===== config.mk =====
export PLATFORM = ihp-sg13g2
export DESIGN_NAME = serial_out
export DESIGN_NICKNAME = d
export VERILOG_FILES = /design/src/rtl/serial_out.sv
export SDC_FILE = /design/constraint.sdc
export NUM_CORES = 1
export LEC_CHECK = 0
export ABC_CLOCK_PERIOD_IN_PS = 11100
export BUFFER_PORTS_ARGS = -buffer_cell sg13g2_buf_2
export CORE_UTILIZATION = 45
export CTS_BUF_LIST = sg13g2_buf_16
export DETAILED_ROUTE_END_ITERATION = 8
export GPL_TIMING_DRIVEN = 0
export PLACE_DENSITY = 0.78
export SLEW_MARGIN = 25
export SYNTH_ARGS = -nofsm -noshare
export SYNTH_HDL_FRONTEND = slang
export SYNTH_SLANG_ARGS = --single-unit
export TNS_END_PERCENT = 10

===== constraint.sdc =====
create_clock -name CLK -period 11.1 [get_ports CLK]
set_input_delay 1.665 -clock CLK [delete_from_list [all_inputs] [get_ports CLK]]
set_output_delay 1.665 -clock CLK [all_outputs]
set_load 0.005 [all_outputs]

===== src/rtl/serial_out.sv =====
// serial_out: streams stored data points out of RAM one bit at a time, LSB first.
// Each data point is (feat+1)*WORD_BITS bits wide and lives at consecutive RAM
// addresses starting at 0. A transfer is started with `start`, each word is
// fetched, loaded into a shift register and presented over a valid/ready bit
// interface, and `done` is raised once the last bit of the last word has been
// accepted by the sink.
module serial_out #(
    parameter int ADDR_WIDTH = 12,
    parameter int DATA_WIDTH = 192,
    parameter int WORD_BITS  = 16
) (
    input  logic                  CLK,
    input  logic                  RST,
    input  logic                  start,
    input  logic [ADDR_WIDTH-1:0] num_dp,
    input  logic [3:0]            feat,
    output logic                  rd_en,
    output logic [ADDR_WIDTH-1:0] addr,
    input  logic [DATA_WIDTH-1:0] rd_data,
    output logic                  ser,
    output logic                  ser_valid,
    input  logic                  ser_ready,
    output logic                  sof,
    output logic                  busy,
    output logic                  done
);

    // Largest feature index that still fits in one RAM word (11 for 192/16).
    localparam int MAX_FEAT = DATA_WIDTH / WORD_BITS - 1;

    typedef enum logic [2:0] {
        S_IDLE,
        S_FETCH,
        S_WAIT,
        S_SHIFT,
        S_DONE
    } state_t;

    // Control state
    state_t                  state_q,    state_d;
    logic [ADDR_WIDTH-1:0]   num_dp_q,   num_dp_d;
    logic [7:0]              last_bit_q, last_bit_d;
    logic [ADDR_WIDTH-1:0]   word_idx_q, word_idx_d;
    logic [7:0]              bit_cnt_q,  bit_cnt_d;
    logic [DATA_WIDTH-1:0]   shift_q,    shift_d;

    // Registered outputs
    logic                    rd_en_q,     rd_en_d;
    logic [ADDR_WIDTH-1:0]   addr_q,      addr_d;
    logic                    ser_q,       ser_d;
    logic                    ser_valid_q, ser_valid_d;
    logic                    sof_q,       sof_d;
    logic                    busy_q,      busy_d;
    logic                    done_q,      done_d;

    // Helpers
    logic [3:0]              feat_clamped;
    logic [7:0]              last_bit_calc;
    logic [ADDR_WIDTH-1:0]   idx_next;
    logic                    bit_accept;

    // Clamp the requested feature count to what a RAM word can hold and turn it
    // into the index of the final bit of a word, so SHIFT only needs a compare.
    always_comb begin
        feat_clamped = feat;
        if ({28'd0, feat} > 32'(MAX_FEAT)) begin
            feat_clamped = 4'(MAX_FEAT);
        end
        last_bit_calc = 8'(({28'd0, feat_clamped} + 32'd1) * 32'(WORD_BITS) - 32'd1);
    end

    // Next-state logic for the transfer sequencer, plus output values derived
    // from the state being entered so that every output comes straight from a flop.
    always_comb begin
        state_d    = state_q;
        num_dp_d   = num_dp_q;
        last_bit_d = last_bit_q;
        word_idx_d = word_idx_q;
        bit_cnt_d  = bit_cnt_q;
        shift_d    = shift_q;

        idx_next   = word_idx_q + ADDR_WIDTH'(1);
        bit_accept = ser_valid_q && ser_ready;

        case (state_q)
            S_IDLE, S_DONE: begin
                if (start) begin
                    num_dp_d   = num_dp;
                    last_bit_d = last_bit_calc;
                    word_idx_d = '0;
                    if (num_dp == '0) begin
                        state_d = S_DONE;
                    end else begin
                        state_d = S_FETCH;
                    end
                end
            end
            S_FETCH: begin
                state_d = S_WAIT;
            end
            S_WAIT: begin
                shift_d   = rd_data;
                bit_cnt_d = '0;
                state_d   = S_SHIFT;
            end
            S_SHIFT: begin
                if (bit_accept) begin
                    shift_d = shift_q >> 1;
                    if (bit_cnt_q == last_bit_q) begin
                        bit_cnt_d  = '0;
                        word_idx_d = idx_next;
                        if (idx_next < num_dp_q) begin
                            state_d = S_FETCH;
                        end else begin
                            state_d = S_DONE;
                        end
                    end else begin
                        bit_cnt_d = bit_cnt_q + 8'd1;
                    end
                end
            end
            default: begin
                state_d = S_IDLE;
            end
        endcase

        rd_en_d     = (state_d == S_FETCH);
        addr_d      = (state_d == S_FETCH) ? word_idx_d : addr_q;
        ser_valid_d = (state_d == S_SHIFT);
        ser_d       = ser_valid_d && shift_d[0];
        sof_d       = ser_valid_d && (bit_cnt_d == 8'd0);
        busy_d      = (state_d == S_FETCH) || (state_d == S_WAIT) || (state_d == S_SHIFT);
        done_d      = (state_d == S_DONE);
    end

    // State and output registers; reset abandons any partial word.
    always_ff @(posedge CLK or posedge RST) begin
        if (RST) begin
            state_q     <= S_IDLE;
            num_dp_q    <= '0;
            last_bit_q  <= '0;
            word_idx_q  <= '0;
            bit_cnt_q   <= '0;
            shift_q     <= '0;
            rd_en_q     <= 1'b0;
            addr_q      <= '0;
            ser_q       <= 1'b0;
            ser_valid_q <= 1'b0;
            sof_q       <= 1'b0;
            busy_q      <= 1'b0;
            done_q      <= 1'b0;
        end else begin
            state_q     <= state_d;
            num_dp_q    <= num_dp_d;
            last_bit_q  <= last_bit_d;
            word_idx_q  <= word_idx_d;
            bit_cnt_q   <= bit_cnt_d;
            shift_q     <= shift_d;
            rd_en_q     <= rd_en_d;
            addr_q      <= addr_d;
            ser_q       <= ser_d;
            ser_valid_q <= ser_valid_d;
            sof_q       <= sof_d;
            busy_q      <= busy_d;
            done_q      <= done_d;
        end
    end

    assign rd_en     = rd_en_q;
    assign addr      = addr_q;
    assign ser       = ser_q;
    assign ser_valid = ser_valid_q;
    assign sof       = sof_q;
    assign busy      = busy_q;
    assign done      = done_q;

endmodule

==> implementation parameters <==
Parameter                              Value

Status
  Run status ... finished, final reports clean

Yosys
  Complex-gate fraction of the synthesized area ... between 10 and 15%
  Synthesis Warnings ... 1
  Area leader, netlist ... sg13g2_dfrbpq_1
  Main combinational cell family by area after synthesis ... simple AND/OR/NAND/NOR gates
  Net count of the mapped netlist ... between 1k and 1.5k
  Distinct cells, synth ... 29
  Yosys reg bits ... ~250
  Proportion of synthesized area in mux cells ... under 10%
  Synthesized area divided by synthesized cell count ... between 15 and 20 um2
  Synthesized cell area ... 21200 um2
  Portion of the post-synthesis area used by sequential elements ... 57.5%
  Post-synth top area share ... a little under three fifths
  Top area cells in the synthesized netlist ... sg13g2_dfrbpq_1, sg13g2_nand2_1, sg13g2_a22oi_1
  Share of the synthesized netlist area taken by xor and xnor gates ... less than 1%
  Simple-Gate Fraction of Synth Area ... roughly a fifth
  Synthesized instance count ... approximately 1.2k

GRT
  GR Metal3 Demand/Resource ... between 10% and 20%
  Total GRT Usage ... about a tenth
  Most congested layer reported by global routing ... Metal2
  GR Layer Usage Metal2 ... between 20% and 30%
  Metal4 track utilization from global routing ... 0.0474%
  Initial antenna violation count ... 0
  Number of global-route vias before repair ... roughly 11k
  GR Overflow Total ... 0
  Wire length of the first global-routing pass ... 71.5 mm
  Maximum number of pins on one net before global-route repair ... 9

Power
  Total power density per cell area ... 115 nW/um2
  Max VDD drop ... about 2.5 mV
  Leakage ... approximately 1500 nW

Worst hold path
  Worst Hold Launch ... last_bit_q[5]
  Min-Delay Path Class ... reg -> reg

Layout
  Growth of design area from synthesis to finish ... 23.3%
  Number of fillers in the final layout ... ~2.5k
  Final non-filler cell area ... approximately 26000 um2
  Most common library cell in the layout ignoring fill and taps ... sg13g2_nand2_1
  Fraction of final layout cells with drive strength greater than 1 ... 18.0%
  Highest-count cells in the layout ignoring fill and taps ... sg13g2_nand2_1, sg13g2_dfrbpq_1, sg13g2_buf_2
  Count of nets after finishing ... about 1.9k
  Antenna cells ... 0

STA
  Setup skew after layout ... ~4.6 ps
  Final-layout setup total negative slack ... 0 ps
  Final setup slack of the worst path ... ~8100 ps
  Worst Hold Margin ... 294 ps
  Clock period minus worst slack ... between 3000 and 4000 ps
  Peak Freq ... between 300 and 400 MHz
  Count of endpoints failing setup in the final report ... 0
  Max-slew violation count ... 0
  Final Hold Fails ... 0
  Worst slew slack as a fraction of its limit ... 87.0%
  Ratio of final minimum period to clock period ... between 20% and 30%
  Actual slew at the worst max-slew pin ... 325 ps
  Unrepaired setup endpoints after global routing ... false
  Max-fanout violation count ... 0

Critical path
  Critical path arrival ... between 3000 and 4000 ps
  Peak fanout along the critical path ... 8
  CP endpoint kind ... register
  WS Path Type ... in -> reg
  CP Launch Type ... input port
  Required time of the critical path ... 11210 ps
  Worst setup startpoint ... num_dp[5]
  Critical R2R Launch ... word_idx_q[1]

Clocking
  Post-CTS Setup Inserts ... 0
  Total clock sinks ... 249
  Insertion delay to the later sink of the worst-skew pair ... around 250 ps
  H-tree levels ... 3
  Bufs on Longest Clock Path ... 3
  Clock transition time at the flip-flop clock pins of the worst setup and hold paths ... about 20 ps
  Post_cts resized ... 0
  TritonCTS clock tree ... built
  CTS Hold Buffers Added ... 0
  Clock Root Buffer ... sg13g2_buf_16
  Inserted Clock Buffers ... 41

Placed design
  Number of port buffers ... roughly 230
  Estimated wirelength of the detail-placed design ... around 36 mm
  Place WS ... roughly 7800 ps
  Routability-driven placement congestion ratio ... between 0.5 and 0.6
  Dpl cell area ... roughly 24000 um2

Routing
  Remaining routing DRC violations ... 0
  Final WL ... between 40 and 50 mm
  Vias per inst ... between 6 and 7
  Initial drt markers ... roughly 630
  Total vias in the final route ... around 10k
  DR pass1 iterations ... 4
  Detailed-route wire length per cell ... 28.2 um
  Antenna-violating nets left ... 0

Die
  Total die area ... around 64000 um2
  Starting density of the core ... a little under half
  Number of placed I/O pins ... 230
  Standard-cell row count ... 57
  Number of tap instances ... 0
  DIE HEIGHT ... roughly 250 um
  Core area ... ~47000 um2
  Chip width ... ~250 um

Run
  Max-cap violations ... 0
-- path summary, 6_finish.rpt --
kind / end / slack [ps] / cells after the start
max: addr[0] / 8100 / 11
min: last_bit_q[5] / 290 / 2
max reg2reg: addr[0] / 8820 / 15
min reg2reg: last_bit_q[5] / 290 / 2
max in group asynchronous: shift_q[163] / 8370 / 7
min in group asynchronous: state_q[0] / 1940 / 4
-- stage by stage --
stage	std cells	util, %	power (W)
after detailed placement	1599	52.0	0.00218
after floorplan	1239	-	0.00203
after global routing	1642	56.1	0.00311
after CTS	1642	56.1	0.00301
final	1642	56.1	0.00300
after global placement	1468	50.0	0.00216
-- metal layers --
layer | wire [um] | up-vias | part of all wire, %
Metal1 | - | 5342 | -
Metal5 | 0 | - | 0
Metal4 | 1580 | 0 | 3.4
Metal2 | 23900 | 4768 | 52
Metal3 | 20800 | 293 | 45
-- flip-flops by register name, summed over array words and instances (netlist names) --
register and cells:
done 1, state_q 2, bit_cnt_q 8, word_idx_q 12, addr 12, sof 1
rd_en 1, num_dp_q 12, last_bit_q 5, busy 1, ser 1, shift_q 192
ser_valid 1
-- logic make-up after synthesis --
group | after synthesis
simple gates | 555
compound gates | 288
flops | 249
buf+inv | 119
mux | 20
xor+xnor | 8
-- critical path, stage by stage --
cell and delay [ps]:
sg13g2_buf_2 60, sg13g2_nor4_1 180, sg13g2_nand3_1 260, sg13g2_nor2b_1 180, sg13g2_or2_1 130, sg13g2_a21oi_1 70, sg13g2_a221oi_1 50, sg13g2_buf_4 130
sg13g2_buf_16 80, sg13g2_buf_1 130, sg13g2_a221oi_1 170
-- cell type report --
| cell class | instances | area, um2 | share of cell area [%] |
|---|---|---|---|
| multi-input combinational | 871 | 7980 | 30.5 |
| buffer | 105 | 974 | 3.72 |
| timing repair buffer | 360 | 3030 | 11.6 |
| inverter | 14 | 76.2 | 0.291 |
| sequential | 249 | 12200 | 46.6 |
| clock inverter | 1 | 5.44 | 0.0208 |
| clock buffer | 42 | 1910 | 7.28 |
-- where the power goes --
part	switching (W)	internal [W]
clock	0.000270	0.000551
combinational	0.000223	0.000204
sequential	0.000111	0.00164
-- cells in the mapped netlist (all sizes together) --
cell / number
a21o: 20
nand3b: 15
nor2b: 11
a221oi: 18
xnor2: 3
nand3: 10
or3: 2
a22oi: 198
and2: 9
a21oi: 19
buf: 105
nor2: 29
and3: 3
nand2: 410
nand4: 7
xor2: 5
mux2: 20
nand2b: 20
dfrbpq: 249
and4: 4
nor4: 8
nor3: 18
inv: 14
or2: 9
o21ai: 33
Note: power is estimated with default switching activity, not from simulation.
